[config.mk]
export PLATFORM = ihp-sg13g2
export DESIGN_NAME = lcd_bus_ctrl
export DESIGN_NICKNAME = d
export VERILOG_FILES = /design/src/rtl/lcd_pkg.sv /design/src/rtl/lcd_fifo.sv /design/src/rtl/lcd_bus_ctrl.sv
export SDC_FILE = /design/constraint.sdc
export NUM_CORES = 1
export LEC_CHECK = 0
export BUFFER_PORTS_ARGS = -buffer_cell sg13g2_buf_2
export CAP_MARGIN = 20
export CORE_MARGIN = 25
export CORE_UTILIZATION = 37
export DETAILED_ROUTE_END_ITERATION = 10
export GPL_TIMING_DRIVEN = 0
export PLACE_DENSITY = 0.61
export SYNTH_ARGS = -nofsm -noshare
export SYNTH_HDL_FRONTEND = slang
export SYNTH_SLANG_ARGS = --single-unit
[constraint.sdc]
create_clock -name i_clk -period 1.19 [get_ports i_clk]
set_input_delay 0.2975 -clock i_clk [delete_from_list [all_inputs] [get_ports i_clk]]
set_output_delay 0.2975 -clock i_clk [all_outputs]
set_load 0.01 [all_outputs]
[src/rtl/lcd_pkg.sv]
// lcd_pkg: shared types and constants for the LCD bus controller.
package lcd_pkg;

    typedef enum logic [2:0] {
        ST_PWRUP,
        ST_IDLE,
        ST_SETUP,
        ST_EN_HI,
        ST_HOLD,
        ST_WAIT
    } lcd_state_e;

    localparam logic [7:0] LCD_CMD_CLEAR = 8'h01;
    localparam logic [7:0] LCD_CMD_HOME  = 8'h02;

    typedef struct packed {
        logic       rs;
        logic [7:0] data;
    } lcd_entry_t;

    // Clear and both home encodings (0x02/0x03) need the long execution wait.
    function automatic logic is_long_cmd(lcd_entry_t e);
        return !e.rs && (e.data == LCD_CMD_CLEAR || e.data == LCD_CMD_HOME ||
                         e.data == (LCD_CMD_HOME | 8'h01));
    endfunction

    function automatic int max_int(int a, int b);
        return a > b ? a : b;
    endfunction

endpackage

[src/rtl/lcd_fifo.sv]
// lcd_fifo: synchronous FIFO of LCD write entries, head visible combinationally.
module lcd_fifo
    import lcd_pkg::*;
#(
    parameter int DEPTH = 4
) (
    input  logic                     i_clk,
    input  logic                     i_reset,
    input  logic                     push,
    input  logic                     pop,
    input  lcd_entry_t               din,
    output lcd_entry_t               dout,
    output logic                     full,
    output logic                     empty,
    output logic [$clog2(DEPTH):0]   level
);

    localparam int AW = $clog2(DEPTH);

    lcd_entry_t    mem [DEPTH];
    logic [AW-1:0] wr_ptr;
    logic [AW-1:0] rd_ptr;
    logic          do_push;
    logic          do_pop;

    assign full    = level == (AW+1)'(DEPTH);
    assign empty   = level == '0;
    assign do_push = push && !full;
    assign do_pop  = pop && !empty;
    assign dout    = mem[rd_ptr];

    always_ff @(posedge i_clk or posedge i_reset) begin
        if (i_reset) begin
            wr_ptr <= '0;
            rd_ptr <= '0;
            level  <= '0;
        end else begin
            wr_ptr <= wr_ptr + AW'(do_push);
            rd_ptr <= rd_ptr + AW'(do_pop);
            level  <= level + (AW+1)'(do_push) - (AW+1)'(do_pop);
        end
    end

    always_ff @(posedge i_clk) begin
        if (do_push) mem[wr_ptr] <= din;
    end

endmodule

[src/rtl/lcd_bus_ctrl.sv]
// lcd_bus_ctrl: queues LSU LCD writes and replays them on an HD44780-style bus with programmable timing.
module lcd_bus_ctrl
    import lcd_pkg::*;
#(
    parameter int FIFO_DEPTH  = 4,
    parameter int T_POWERUP   = 100,
    parameter int T_SETUP     = 2,
    parameter int T_EN_HIGH   = 4,
    parameter int T_HOLD      = 2,
    parameter int T_EXEC      = 10,
    parameter int T_EXEC_LONG = 40
) (
    input  logic                          i_clk,
    input  logic                          i_reset,
    input  logic                          i_wr_vld,
    input  logic                          i_wr_rs,
    input  logic [7:0]                    i_wr_data,
    output logic                          o_wr_rdy,
    input  logic                          i_lcd_on_set,
    input  logic                          i_lcd_on,
    output logic                          o_lcd_on,
    output logic                          o_lcd_en,
    output logic                          o_lcd_rs,
    output logic                          o_lcd_rw,
    output logic [7:0]                    o_lcd_data,
    output logic                          o_busy,
    output logic [$clog2(FIFO_DEPTH):0]   o_fifo_level
);

    localparam int T_MAX = max_int(max_int(max_int(T_POWERUP, T_SETUP), max_int(T_EN_HIGH, T_HOLD)),
                                   max_int(T_EXEC, T_EXEC_LONG));
    localparam int CW = $clog2(T_MAX) + 1;

    lcd_state_e    state;
    lcd_state_e    state_n;
    logic [CW-1:0] cnt;
    logic [CW-1:0] lim;
    logic          done;
    logic          pop;
    logic          full;
    logic          empty;
    lcd_entry_t    wr_entry;
    lcd_entry_t    head;
    lcd_entry_t    bus;

    assign wr_entry = '{rs: i_wr_rs, data: i_wr_data};

    lcd_fifo #(.DEPTH(FIFO_DEPTH)) u_fifo (
        .i_clk   (i_clk),
        .i_reset (i_reset),
        .push    (i_wr_vld),
        .pop     (pop),
        .din     (wr_entry),
        .dout    (head),
        .full    (full),
        .empty   (empty),
        .level   (o_fifo_level)
    );

    assign o_wr_rdy   = !full;
    assign o_lcd_rs   = bus.rs;
    assign o_lcd_data = bus.data;
    assign o_lcd_rw   = 1'b0;
    assign o_busy     = !(state == ST_IDLE && empty);

    // The counter runs up from 0 on state entry; lim is the last cycle of the current state.
    always_comb begin
        lim = state == ST_PWRUP ? CW'(T_POWERUP - 1) :
              state == ST_SETUP ? CW'(T_SETUP - 1) :
              state == ST_EN_HI ? CW'(T_EN_HIGH - 1) :
              state == ST_HOLD  ? CW'(T_HOLD - 1) :
              is_long_cmd(bus)  ? CW'(T_EXEC_LONG - 1) : CW'(T_EXEC - 1);
        done    = cnt == lim;
        pop     = state == ST_IDLE && !empty;
        state_n = state;
        case (state)
            ST_PWRUP: if (done) state_n = ST_IDLE;
            ST_IDLE:  if (!empty) state_n = ST_SETUP;
            ST_SETUP: if (done) state_n = ST_EN_HI;
            ST_EN_HI: if (done) state_n = ST_HOLD;
            ST_HOLD:  if (done) state_n = ST_WAIT;
            ST_WAIT:  if (done) state_n = ST_IDLE;
            default:  state_n = ST_PWRUP;
        endcase
    end

    always_ff @(posedge i_clk or posedge i_reset) begin
        if (i_reset) begin
            state    <= ST_PWRUP;
            cnt      <= '0;
            bus      <= '0;
            o_lcd_en <= 1'b0;
            o_lcd_on <= 1'b0;
        end else begin
            state    <= state_n;
            cnt      <= (state_n != state || state == ST_IDLE) ? '0 : cnt + 1'b1;
            o_lcd_en <= state_n == ST_EN_HI;
            if (pop) bus <= head;
            if (i_lcd_on_set) o_lcd_on <= i_lcd_on;
        end
    end

endmodule

### After elaboration in Yosys (flattened, before gate mapping)

Memories as Yosys holds them, arrays and structs flattened. A register that Yosys moved wholly into a read port is not among the register bits.
Cells that the tools add are included.
W data, S select, Z words.

| word-level totals | value |
|---|---|
| register bits after elaboration | 20 |
| bits in writable memories | 36 |
| input bits | 14 |
| output and inout bits | 17 |
| word-level logic and storage cells | 54 |
| memories kept | 1 |

Memories:

| memory | words | width | rd ports | clocked after memory_dff | wr ports | RTL line | text |
|---|---|---|---|---|---|---|---|
| u_fifo.mem | 4 | 9 | 1 | 1 | 1 | lcd_fifo.sv:20 | `lcd_entry_t mem [DEPTH];` |

| cells by class | value |
|---|---|
| add/subtract/negate cells | 5 |
| eq/ne operators | 12 |
| mux-type cells | 14 |
| reductions and logical operators | 15 |

Operator list:

| cell | number |
|---|---|
| $mux W6 | 4 |
| $eq A8 B2 Y1 const B | 2 |
| $mux W3 | 5 |
| $pmux W3 S5 | 1 |
| $eq A3 B2 Y1 const B | 3 |
| $eq A3 B3 Y1 const B | 3 |
| $add A8 B1 Y8 const B | 1 |
| $eq A8 B1 Y1 const B | 1 |
| $eq A8 B7 Y1 | 1 |
| $mux W8 | 1 |
| $mux W7 | 1 |
| $logic_not A3 Y1 | 2 |
| $logic_and A1 B1 Y1 | 5 |
| $add A2 B1 Y2 | 2 |
| $logic_not A1 Y1 | 4 |
| $add A3 B1 Y3 | 1 |
| $eq A3 B1 Y1 const B | 1 |
| $logic_or A1 B1 Y1 | 3 |
| $ne A3 B3 Y1 | 1 |
| $sub A3 B1 Y3 | 1 |
| $mux W1 | 2 |
| $reduce_or A2 Y1 | 1 |

### Depth between registers and ports, before layout

Gate-level depths: netlist (run 1).

| depth | value |
|---|---|
| word-level depth | 15 |
| gate-level depth with buffers | 8 |
| depth with buffers taken out | 6 |

### By module

From an unflattened synthesis (run 1), not the netlist that was laid out.

| unflattened totals | value |
|---|---|
| cell total of the unflattened synthesis | 245 |
| area total of the unflattened synthesis | 5729.9 µm² |

By module, submodules not included:

| module | instances | cells an instance | area an instance (µm²) | sequential area each (µm²) |
|---|---|---|---|---|
| lcd_fifo | 1 | 135 | 3599.8 | 2106.5 |
| lcd_bus_ctrl | 1 | 110 | 2130.1 | 1077.8 |

### Worst setup path before layout (run 1)

No wires, ideal clock.

| timing path | value |
|---|---|
| kind | reg2reg |
| start | reg state[0] |
| end | reg state[2] |
| setup time | 122 ps |
| data arrival time | 1049 ps |
| required time | 1068 ps |
| slack | 20 ps |
| stages on the path, launching flop included | 8 |
| path buffers | 1 |
| period minus slack after synthesis | 1170 ps |
| path through | dfrbpq_1 buf_16 nor3_2 and2_1 o21ai_1 nor4_2 and2_1 mux2_1 |

| between the ends | value |
|---|---|
| cells in the longest elaborated chain, start to end | 8 |
| elaborated cells on any way between the ends | 17 |
| those cells by class | eq/ne: 6; mux: 9; reduce/logical: 2 |

Ends and longest elaborated chain:

| item | RTL line | text |
|---|---|---|
| from (decl) | lcd_bus_ctrl.sv:34 | `lcd_state_e state;` |
| from (signal assigned) | lcd_bus_ctrl.sv:95 | `state <= state_n;` |
| $eq A3 B3 Y1 | lcd_bus_ctrl.sv:71, lcd_bus_ctrl.sv:76 |  |
| $mux W6 | lcd_bus_ctrl.sv:71 | `state == ST_HOLD ? CW'(T_HOLD - 1) :` |
| $mux W6 | lcd_bus_ctrl.sv:70 | `state == ST_EN_HI ? CW'(T_EN_HIGH - 1) :` |
| $mux W6 | lcd_bus_ctrl.sv:69 | `state == ST_SETUP ? CW'(T_SETUP - 1) :` |
| $mux W7 | lcd_bus_ctrl.sv:68 | `lim = state == ST_PWRUP ? CW'(T_POWERUP - 1) :` |
| $eq A8 B7 Y1 | lcd_bus_ctrl.sv:73 | `done = cnt == lim;` |
| $mux W3, on equally long branches | -- |  |
| $pmux W3 S5 * | lcd_bus_ctrl.sv:76 | `case (state)` |
| net state_n[2] | lcd_bus_ctrl.sv:35 | `lcd_state_e state_n;` |

The timed path passes the listed nets; every way through them passes the cells marked *.
A chain may end at the register's enable or synchronous reset.

### Final worst setup path (run 1)

| timing path | value |
|---|---|
| start | reg state[1] |
| end | reg state[2] |

The elaborated chain is that of the path after synthesis.

==> out/summary.txt, run 1 <==
Maximum root-to-sink buffer count = 2
Source-to-sink clock delay at the later pin of the worst-skew pair = 0.33 ns
Wire per inst = 25.8 um
Number of placed cells counting well taps = 317
Switch share = 18.7%
Critical path class = reg -> reg
Sw power = 0.00131 W
Global-route wire length before repair = 15200 um
Worst Skew = 0.00233 ns
Number of antenna violations at the first check in global routing = 0
Placed wire-length estimate after detailed placement = 6620 um
Minimum setup slack among reg-to-reg paths = -0.08 ns
Sequential area share after synthesis = 57.3%
Required arrival time at the worst endpoint = 1.41 ns
Final number of max-transition violations = 0
Setup violations, final = 12
Unrepaired setup endpoints after global routing = true
Clock tree from TritonCTS = built
Area of the placeable core = 0.0147 mm2
Violated checks = fanout limit, setup timing
Cell Pwr Density = 1010 mW/mm2
Count of nets after finishing = 369
Final worst-path cycle share = 107%
Pin count of the biggest net entering global routing = 17
RR Endpoint = state[2]
Worst R2R Start = state[1]
Number of routed nets with antenna violations = 0
Number of optimization iterations in the first detailed-route pass = 4
Transition time at the pin with the least slew margin = 0.287 ns
Total global-route track usage = 4.71%
Largest fanout of any net on the critical path = 5
Count of inserted tapcells = 0
Die height = 173 um
Buffer type at the clock tree root = sg13g2_buf_4
Proportion of power drawn by the clock network = 24.3%
Arrival time of the worst setup path = 1.49 ns
Ports = 31
Vias per cell = 5.46
Number of maximum-capacitance violations = 0
Count of yosys warnings during synthesis = 1
Worst slew margin = 88.6%
Synthesis-to-finish area growth = 25.0%
Clock net sink count = 65
Destination of the worst hold path = o_lcd_on
Hold buffers post-CTS = 0
Cell area after synthesis = 0.00556 mm2
Crit path time final = 1.27 ns
FF-to-FF path depth = 7
Fraction of layout instances using a drive strength above 1 = 25.3%
GRT overflow = 0
Most used DFF post-synth = sg13g2_dfrbpq_1
Final design utilization = 47.1%
Placement-stage worst setup slack = -0.337 ns
Aggregate routed wire length = 9500 um
Synthesis-stage register bit count = 65
DIE AREA = 0.0298 mm2
Number of diodes added for antenna fixing = 0
CTS H-tree depth = 4
Port Buffers = 29
Starting Density = 37.7%
Iter 0 DRT Violations = 89
Clock transition at path regs = 0.03 ns
Synthesized area per cell = 23.3 um2
Sequential group share of total power = 59.3%
Type of element launching the critical path = flip-flop
Num CTS Buffers = 17
Remaining routing DRC violations = 0
Crit. End Element = flip-flop
Final worst setup slack = -0.0811 ns
Via count of the first global-routing pass = 2235
Worst VDD drop = 15900 uV
Hold Fails Final Rpt = 0
Worst min-delay path startpoint = i_lcd_on
Internal portion of total power = 0.00571 W
Type of the most critical hold path = in -> reg
Placement Rows = 32
Number of instances in the synthesized netlist = 238
Layout filler cell count = 843
Leakage Power = 533 nW
Proportion of power drawn by combinational gates = 16.4%
Number of distinct library cells after synthesis = 31
Floorplan die width = 173 um
Maximum operating frequency = 787 MHz
Gp weighted congestion = 0.466
Worst Hold Path Cells = 2
Final cell count without fillers = 368
Total number of vias = 2009
Number of max-fanout violations in the final report = 1
Run status = complete, but fails checks
-- registers in the layout (all words and copies together) (netlist names) --
signal,flops
cnt,8
o_lcd_data,8
u_fifo.wr_ptr,2
state,3
u_fifo.mem,36
u_fifo.level,3
o_lcd_on,1
o_lcd_rs,1
o_lcd_en,1
u_fifo.rd_ptr,2
-- per-layer routing --
layer	vias to the layer above	GRT usage, %	wire length [um]
Metal1	1110	-	-
Metal2	895	12.3	5490
Metal3	4	7.09	4010
Metal4	0	0	4
Metal5	-	0	0
-- worst max path at each step --
stage	slack (ns)	endpoint	cells past startpoint	start
after detailed placement	-0.34	u_fifo.mem[1][4]	9	u_fifo.level[0]
after floorplan	0.02	state[2]	7	state[0]
final	-0.08	state[2]	7	state[1]
after CTS	-0.08	cnt[6]	7	o_lcd_data[2]
after global placement	-0.14	o_lcd_rs	2	i_reset
after global routing	-0.16	state[1]	7	o_lcd_rs
-- cells by family after synthesis --
logic type | after synthesis | share of synthesized area (%)
and+or+nand+nor | 70 | 11.6
muxes | 57 | 21.8
buffers and inverters | 16 | 3.00
AOI/OAI and AO/OA | 16 | 2.81
DFF | 65 | 57.3
xor gates and xnor gates | 12 | 3.14
other | 2 | 0.261
-- placed cells by master (no fill, tap or decap), types with 5 or more instances in the layout --
master | Yosys | layout
sg13g2_dfrbpq_1 | 65 | 55
sg13g2_mux2_1 | 48 | 48
sg13g2_buf_2 | 4 | 37
sg13g2_tiehi | 1 | 36
sg13g2_buf_1 | 4 | 29
sg13g2_buf_8 | 0 | 22
sg13g2_inv_1 | 5 | 20
sg13g2_nor2_2 | 0 | 10
sg13g2_nand2_1 | 13 | 10
sg13g2_o21ai_1 | 10 | 10
sg13g2_dfrbpq_2 | 0 | 10
sg13g2_mux4_1 | 9 | 9
sg13g2_xnor2_1 | 8 | 8
sg13g2_nand3_1 | 6 | 6
sg13g2_and2_1 | 7 | 6
sg13g2_nor2_1 | 15 | 5
sg13g2_nor3_1 | 7 | 5
sg13g2_or2_1 | 5 | 5
-- critical path, cell delays in order, from the launching register on --
cell and delay (ns):
sg13g2_dfrbpq_2 0.21, sg13g2_buf_1 0.10, sg13g2_nor3_2 0.08, sg13g2_and2_1 0.11, sg13g2_o21ai_1 0.08, sg13g2_nor4_2 0.25, sg13g2_and2_1 0.16, sg13g2_mux2_1 0.16
-- stage by stage --
stage	cell area (um2)	hold slack, ns	power [W]	setup TNS (ns)
floorplan	5810	0.277	0.00493	0
global placement	6070	0.302	0.00517	-5.19
detailed placement	6180	0.307	0.00524	-12.50
CTS	6890	0.143	0.00706	-0.798
global route	6950	0.128	0.00732	-1.96
finish	6950	0.158	0.00703	-0.454
-- timing repair --
| action | CTS | global route |
|---|---|---|
| pin swaps | 21 | 12 |
| resized for setup | 43 | 6 |
| endpoints found under the setup margin | 55 | 36 |
| setup buffers | 17 | 4 |
-- cell type report --
type                            count  area (um2)  area share (%)
Sequential cell                    65        3200            46.1
Timing Repair Buffer               65         622            8.96
Clock inverter                     15        81.6            1.18
Inverter                            5        27.2           0.392
Tie cell                           37         269            3.87
Multi-Input combinational cell    155        2260            32.5
Buffer                              9        94.3            1.36
Clock buffer                       17         392            5.64
-- synthesized netlist by cell type (4+ instances only) --
cell type         n  area share [%]
sg13g2_mux4_1     9             6.2
sg13g2_nand3_1    6            0.98
sg13g2_mux2_1    48              16
sg13g2_xnor2_1    8             2.1
sg13g2_nor2_1    15             2.0
sg13g2_inv_1      5            0.49
sg13g2_xor2_1     4             1.0
sg13g2_nor2b_1    4            0.65
sg13g2_nor3_1     7             1.1
sg13g2_dfrbpq_1  65              57
sg13g2_and2_1     7             1.1
sg13g2_buf_2      4            0.65
sg13g2_a21oi_1    4            0.65
sg13g2_or2_1      5            0.82
sg13g2_nand2_1   13             1.7
sg13g2_buf_1      4            0.52
sg13g2_o21ai_1   10             1.6
-- power by group through the flow --
stage	clock network, W	logic, W	registers [W]
after global placement	0	0.000990	0.00418
final	0.00171	0.00115	0.00417
after global routing	0.00183	0.00126	0.00423
after CTS	0.00174	0.00114	0.00417
after detailed placement	0	0.00106	0.00418
after floorplan	0	0.000817	0.00411
(Power assumes the default switching activity.)
==> run 2: changes to the inputs <==
- CELL_PAD_IN_SITES_DETAIL_PLACEMENT: default -> 1
- CELL_PAD_IN_SITES_GLOBAL_PLACEMENT: default -> 1
- PLACE_DENSITY: 0.61 -> default
- PLACE_DENSITY_LB_ADDON: default -> 0.1
==> run 2 against run 1 <==
Against the previous run:
- the flow still finishes with violations (fanout limit, setup timing)
- total power is 0.63% higher
- sequential share of layout area is 0.41 points lower
- utilization is 0.39 points higher
- via count is 1.7% higher
- sequential power hardly changed
- clock power hardly changed
- combinational power is 3% higher
- cell count is 3.0% higher
- clock-buffer cell count stayed put
- critical endpoint unchanged
- largest cell class unchanged
==> out/summary.txt, run 2 (synthesis gave the netlist of run 1 again) <==
Number of routed nets with antenna violations = 0 (unchanged)
Maximum root-to-sink buffer count = 2 (unchanged)
Num CTS Buffers = 17 (unchanged)
RR Endpoint = state[2] (unchanged)
Floorplan die width = 173 um (unchanged)
Number of antenna violations at the first check in global routing = 0 (unchanged)
Clock transition at path regs = 0.03 ns (about the same)
Worst Hold Path Cells = 2 (unchanged)
Worst slew margin = 88.5% (was 88.6%)
GRT overflow = 0 (unchanged)
Number of max-fanout violations in the final report = 1 (unchanged)
Pin count of the biggest net entering global routing = 17 (unchanged)
Vias per cell = 5.39 (was 5.46)
Type of element launching the critical path = flip-flop (unchanged)
Layout filler cell count = 960 (was 843)
Source-to-sink clock delay at the later pin of the worst-skew pair = 0.33 ns (about the same)
Worst R2R Start = state[1] (unchanged)
Final cell count without fillers = 379 (was 368)
Run status = complete, but fails checks (unchanged)
Hold buffers post-CTS = 0 (unchanged)
Placement Rows = 32 (unchanged)
Cell Pwr Density = 1010 mW/mm2 (about the same)
Crit path time final = 1.26 ns (was 1.27 ns)
Aggregate routed wire length = 10100 um (was 9500 um)
Worst VDD drop = 12800 uV (was 15900 uV)
Final design utilization = 47.5% (was 47.1%)
Number of maximum-capacitance violations = 0 (unchanged)
Number of placed cells counting well taps = 317 (unchanged)
Starting Density = 37.7% (unchanged)
Crit. End Element = flip-flop (unchanged)
Reg area = 0.00320 mm2 (about the same)
Unrepaired setup endpoints after global routing = true (unchanged)
Synthesis-to-finish area growth = 26.1% (was 25.0%)
Largest fanout of any net on the critical path = 5 (unchanged)
CTS H-tree depth = 4 (unchanged)
Total global-route track usage = 4.92% (was 4.71%)
Ports = 31 (unchanged)
Count of nets after finishing = 380 (was 369)
Hold Fails Final Rpt = 0 (unchanged)
Buffer type at the clock tree root = sg13g2_buf_4 (unchanged)
Type of the most critical hold path = in -> reg (unchanged)
Total placed instance area = 0.00618 mm2 (unchanged)
Gp weighted congestion = 0.452 (was 0.466)
Worst min-delay path startpoint = i_lcd_on (unchanged)
Maximum operating frequency = 792 MHz (was 787 MHz)
Area of the placeable core = 0.0147 mm2 (unchanged)
FF-to-FF path depth = 8 (was 7)
Iter 0 DRT Violations = 69 (was 89)
Destination of the worst hold path = o_lcd_on (unchanged)
Clock net sink count = 65 (unchanged)
Placement-stage worst setup slack = -0.337 ns (about the same)
Total number of vias = 2043 (was 2009)
Violated checks = fanout limit, setup timing (unchanged)
Minimum setup slack among reg-to-reg paths = -0.07 ns (was -0.08 ns)
Final worst setup slack = -0.0722 ns (was -0.0811 ns)
Most used cells in the layout excluding fill and tap cells = sg13g2_dfrbpq_1, sg13g2_mux2_1, sg13g2_buf_1, sg13g2_buf_2, sg13g2_tiehi (was sg13g2_dfrbpq_1, sg13g2_mux2_1, sg13g2_buf_2)
Leakage Power = 497 nW (was 533 nW)
Required arrival time at the worst endpoint = 1.40 ns (was 1.41 ns)
Clock tree from TritonCTS = built (unchanged)
Register name with the most flops = u_fifo.mem (unchanged)
Number of flip-flops in the largest register = 36 (unchanged)
Final worst-path cycle share = 106% (was 107%)
Number of optimization iterations in the first detailed-route pass = 4 (unchanged)
DIE AREA = 0.0298 mm2 (unchanged)
Wire per inst = 26.6 um (was 25.8 um)
Fraction of layout instances using a drive strength above 1 = 24.0% (was 25.3%)
Transition time at the pin with the least slew margin = 0.287 ns (about the same)
Arrival time of the worst setup path = 1.48 ns (was 1.49 ns)
Via count of the first global-routing pass = 2294 (was 2235)
Port Buffers = 29 (unchanged)
Number of diodes added for antenna fixing = 0 (unchanged)
Leading cell type in the layout, fill and taps excluded = sg13g2_dfrbpq_1 (unchanged)
Worst Skew = 0.00464 ns (was 0.00233 ns)
Die height = 173 um (unchanged)
Setup violations, final = 12 (unchanged)
Remaining routing DRC violations = 0 (unchanged)
Placed wire-length estimate after detailed placement = 6970 um (was 6620 um)
Final number of max-transition violations = 0 (unchanged)
Setup_tns = -0.546 ns (was -0.454 ns)
Global-route wire length before repair = 15900 um (was 15200 um)
Final cell area excluding filler cells = 0.00701 mm2 (was 0.00695 mm2)
Area used by multi-input combinational logic = 0.00226 mm2 (about the same)
Critical path class = reg -> reg (unchanged)
Count of inserted tapcells = 0 (unchanged)
==> run 2: changes by cell type in the layout (fill, tap and decap cells not counted), moves of 2 or more <==
| cell | before | now |
|---|---|---|
| sg13g2_buf_1 | 29 | 39 |
| sg13g2_buf_2 | 37 | 39 |
| sg13g2_buf_8 | 22 | 20 |
| sg13g2_nand2_1 | 10 | 12 |
| sg13g2_nand2_2 | 3 | 1 |
| sg13g2_nor2_1 | 5 | 7 |
| sg13g2_nor2_2 | 10 | 8 |
==> run 2: worst max-delay path, cell delays in order, from the launching register on <==
cell	delay, ns
sg13g2_dfrbpq_2	0.21
sg13g2_buf_1	0.11
sg13g2_nor3_2	0.11
sg13g2_and2_1	0.11
sg13g2_o21ai_1	0.07
sg13g2_nor4_2	0.14
sg13g2_buf_2	0.13
sg13g2_and2_1	0.12
sg13g2_mux2_1	0.16
==> run 2: area by class of cell <==
class | instances | share of cell area, %
Timing Repair Buffer | 76 | 9.71
Clock inverter | 15 | 1.17
Multi-Input combinational cell | 155 | 32.3
Buffer | 9 | 1.35
Tie cell | 37 | 3.83
Sequential cell | 65 | 45.7
Clock buffer | 17 | 5.59
Inverter | 5 | 0.389
==> run 2: timing repair <==
item	4_1_cts	5_1_grt
cloned	0	0
setup endpoints to repair	54	33
pin swaps	8	13
gates resized for setup	34	13
setup buffers	29	11
==> run 2: through the flow <==
step                      hold slack, ns  total power (W)
after detailed placement           0.311          0.00525
after global placement             0.307          0.00519
after floorplan                    0.277          0.00493
after global routing               0.146          0.00739
after CTS                          0.152          0.00716
final                              0.160          0.00707
==> run 2: worst max-delay path by stage <==
| stage | from | cells past startpoint | endpoint |
|---|---|---|---|
| detailed placement | u_fifo.level[0] | 9 | u_fifo.mem[1][5] |
| CTS | o_lcd_data[2] | 8 | cnt[2] |
| floorplan | state[0] | 7 | state[2] |
| global placement | state[1] | 6 | state[2] |
| finish | state[1] | 8 | state[2] |
| global route | o_lcd_data[2] | 8 | state[1] |
==> run 2: per-layer routing <==
layer   routed length (um)  global-route usage, %
Metal2                5890                   13.0
Metal3                4170                   7.36
Metal4                  19                      0
Metal5                   0                      0
==> run 2: where the power goes <==
| group | total, W | switching [W] | internal [W] |
|---|---|---|---|
| clock | 0.00172 | 0.000665 | 0.00105 |
| combinational | 0.00119 | 0.000409 | 0.000783 |
| sequential | 0.00417 | 0.000264 | 0.00390 |
==> run 3: changes to the inputs <==
- BUFFER_PORTS_ARGS: -buffer_cell sg13g2_buf_2 -> default
- CORE_MARGIN: 25 -> default
- CORE_UTILIZATION: 37 -> 39
- DONT_BUFFER_PORTS: default -> 1
==> run 3 against run 2 <==
Against the previous run:
- the run still ends with fanout limit, setup timing unresolved
- via count decreased by 3.2%
- utilization is 1.5 points higher
- fmax decreased by 0.96%
- total power grew 0.65%
- non-clock buffer count is 40 lower
- register-to-register slack about the same
==> out/summary.txt, run 3 (synthesis gave the netlist of run 1 again) <==
CTS H-tree depth = 4 (unchanged)
GRT busiest layer = Metal2 (unchanged)
Synthesis-to-finish area growth = 23.2% (was 26.1%)
Maximum root-to-sink buffer count = 2 (unchanged)
Number of antenna violations at the first check in global routing = 0 (unchanged)
Final cell area excluding filler cells = 0.00684 mm2 (was 0.00701 mm2)
Remaining routing DRC violations = 0 (unchanged)
Leading cell type in the layout, fill and taps excluded = sg13g2_dfrbpq_1 (unchanged)
Crit. End Element = flip-flop (unchanged)
Maximum operating frequency = 785 MHz (was 792 MHz)
Final worst-path cycle share = 107% (was 106%)
Number of maximum-capacitance violations = 0 (unchanged)
Worst Skew = 0.00321 ns (was 0.00464 ns)
Clock transition at path regs = 0.03 ns (about the same)
Total global-route track usage = 5.87% (was 4.92%)
Final worst setup slack = -0.0845 ns (was -0.0722 ns)
Global-route wire length before repair = 15100 um (was 15900 um)
Number of max-fanout violations in the final report = 1 (unchanged)
Port Buffers = 0 (was 29)
Ports = 31 (unchanged)
Layout filler cell count = 875 (was 960)
Gp weighted congestion = 0.455 (was 0.452)
Critical path class = reg -> reg (unchanged)
Largest fanout of any net on the critical path = 4 (was 5)
Count of inserted tapcells = 0 (unchanged)
Placed wire-length estimate after detailed placement = 6730 um (was 6970 um)
DIE AREA = 0.0238 mm2 (was 0.0298 mm2)
Register name with the most flops = u_fifo.mem (unchanged)
Source-to-sink clock delay at the later pin of the worst-skew pair = 0.33 ns (about the same)
Transition time at the pin with the least slew margin = 0.305 ns (was 0.287 ns)
Number of flip-flops in the largest register = 36 (unchanged)
Leakage Power = 465 nW (was 497 nW)
Violated checks = fanout limit, setup timing (unchanged)
Crit path time final = 1.27 ns (was 1.26 ns)
Total placed instance area = 0.00591 mm2 (was 0.00618 mm2)
Required arrival time at the worst endpoint = 1.40 ns (about the same)
Final design utilization = 49.1% (was 47.5%)
Arrival time of the worst setup path = 1.48 ns (about the same)
Final number of max-transition violations = 0 (unchanged)
Wire per inst = 28.1 um (was 26.6 um)
Fraction of layout instances using a drive strength above 1 = 20.1% (was 24.0%)
Unrepaired setup endpoints after global routing = true (unchanged)
Number of routed nets with antenna violations = 0 (unchanged)
Vias per cell = 5.83 (was 5.39)
Cell Pwr Density = 1040 mW/mm2 (was 1010 mW/mm2)
Die height = 154 um (was 173 um)
Type of the most critical hold path = in -> reg (unchanged)
Metal4 layer usage reported by global route = 0% (unchanged)
GRT overflow = 0 (unchanged)
Metal2 track demand over resource in global routing = 15.4% (was 13.0%)
Total number of vias = 1978 (was 2043)
Number of optimization iterations in the first detailed-route pass = 3 (was 4)
Iter 0 DRT Violations = 66 (was 69)
Worst VDD drop = 13100 uV (was 12800 uV)
Metal3 global-route usage = 8.85% (was 7.36%)
Setup violations, final = 12 (unchanged)
Placement Rows = 31 (was 32)
Number of diodes added for antenna fixing = 0 (unchanged)
Starting Density = 39.8% (was 37.7%)
Total Power = 0.00712 W (was 0.00707 W)
Clock net sink count = 65 (unchanged)
Most used cells in the layout excluding fill and tap cells = sg13g2_dfrbpq_1, sg13g2_mux2_1, sg13g2_tiehi (was sg13g2_dfrbpq_1, sg13g2_mux2_1, sg13g2_buf_1, sg13g2_buf_2, sg13g2_tiehi)
Hold Fails Final Rpt = 0 (unchanged)
Worst slew margin = 87.8% (was 88.5%)
Placement-stage worst setup slack = -0.391 ns (was -0.337 ns)
Type of element launching the critical path = flip-flop (unchanged)
Run status = complete, but fails checks (unchanged)
Aggregate routed wire length = 9530 um (was 10100 um)
Pin count of the biggest net entering global routing = 17 (unchanged)
Area of the placeable core = 0.0139 mm2 (was 0.0147 mm2)
Clock tree from TritonCTS = built (unchanged)
Buffer type at the clock tree root = sg13g2_buf_4 (unchanged)
Via count of the first global-routing pass = 2163 (was 2294)
Floorplan die width = 154 um (was 173 um)
Num CTS Buffers = 17 (unchanged)
Count of nets after finishing = 340 (was 380)
## run 3: changes by cell type in the layout (fill, tap and decap cells not counted), moves of 3 or more
cell / change
sg13g2_buf_8: +4
sg13g2_buf_2: -32
sg13g2_buf_1: -13
sg13g2_buf_16: +3
## run 3: layout make-up
type / count / area, um2 / area share [%]
buffer: 10 / 143 / 2.09
clock buffer: 17 / 392 / 5.73
clock inverter: 15 / 81.6 / 1.19
inverter: 5 / 27.2 / 0.398
multi-input combinational: 155 / 2280 / 33.4
sequential: 65 / 3200 / 46.8
tie: 37 / 269 / 3.92
timing repair buffer: 35 / 448 / 6.55
## run 3: per-stage QoR
| step | hold WS (ns) | setup TNS (ns) | instances |
|---|---|---|---|
| floorplan | 0.277 | 0 | 273 |
| global placement | 0.300 | -4.87 | 273 |
| global route | 0.0643 | -1.86 | 339 |
| detailed placement | 0.312 | -16.35 | 287 |
| CTS | 0.0820 | -0.771 | 329 |
| finish | 0.0948 | -0.594 | 339 |
## run 3: power breakdown
part           total [W]  internal, W  switching, W
registers        0.00420      0.00390      0.000299
clock network    0.00170      0.00105      0.000652
logic            0.00122     0.000846      0.000373
## run 3: final timing paths
| kind | startpoint | end | slack, ns | depth (start not counted) |
|---|---|---|---|---|
| worst max-delay path | o_lcd_rs | state[0] | -0.08 | 8 |
| worst min-delay path | i_wr_data[5] | u_fifo.mem[1][5] | 0.09 | 1 |
| worst max register to register | o_lcd_rs | state[0] | -0.08 | 8 |
| worst min register to register | u_fifo.mem[3][5] | u_fifo.mem[3][5] | 0.32 | 1 |
| max in group asynchronous | i_reset | o_lcd_data[6] | 0.66 | 3 |
| min in group asynchronous | i_reset | state[2] | 0.45 | 3 |
## run 3: metal layers
metal	wire, um	share of wire [%]	vias to the layer above
Metal4	9	0.094	0
Metal5	0	0	-
Metal1	-	-	1063
Metal2	5530	58	911
Metal3	3990	42	4
## run 3: worst max-delay path, cell delays in order (launching register included)
cell and delay (ns):
sg13g2_dfrbpq_2 0.21, sg13g2_nor4_2 0.16, sg13g2_buf_1 0.10, sg13g2_and2_1 0.08, sg13g2_a221oi_1 0.08, sg13g2_nor4_2 0.19
sg13g2_buf_1 0.12, sg13g2_or2_1 0.07, sg13g2_and4_1 0.14
## run 3: repair_timing
item,in CTS,in global routing
setup buffers,11,10
gates resized for setup,50,13
setup endpoints to repair,57,48
hold endpoints to repair,0,0
pin swaps,22,6
hold buffers,0,0
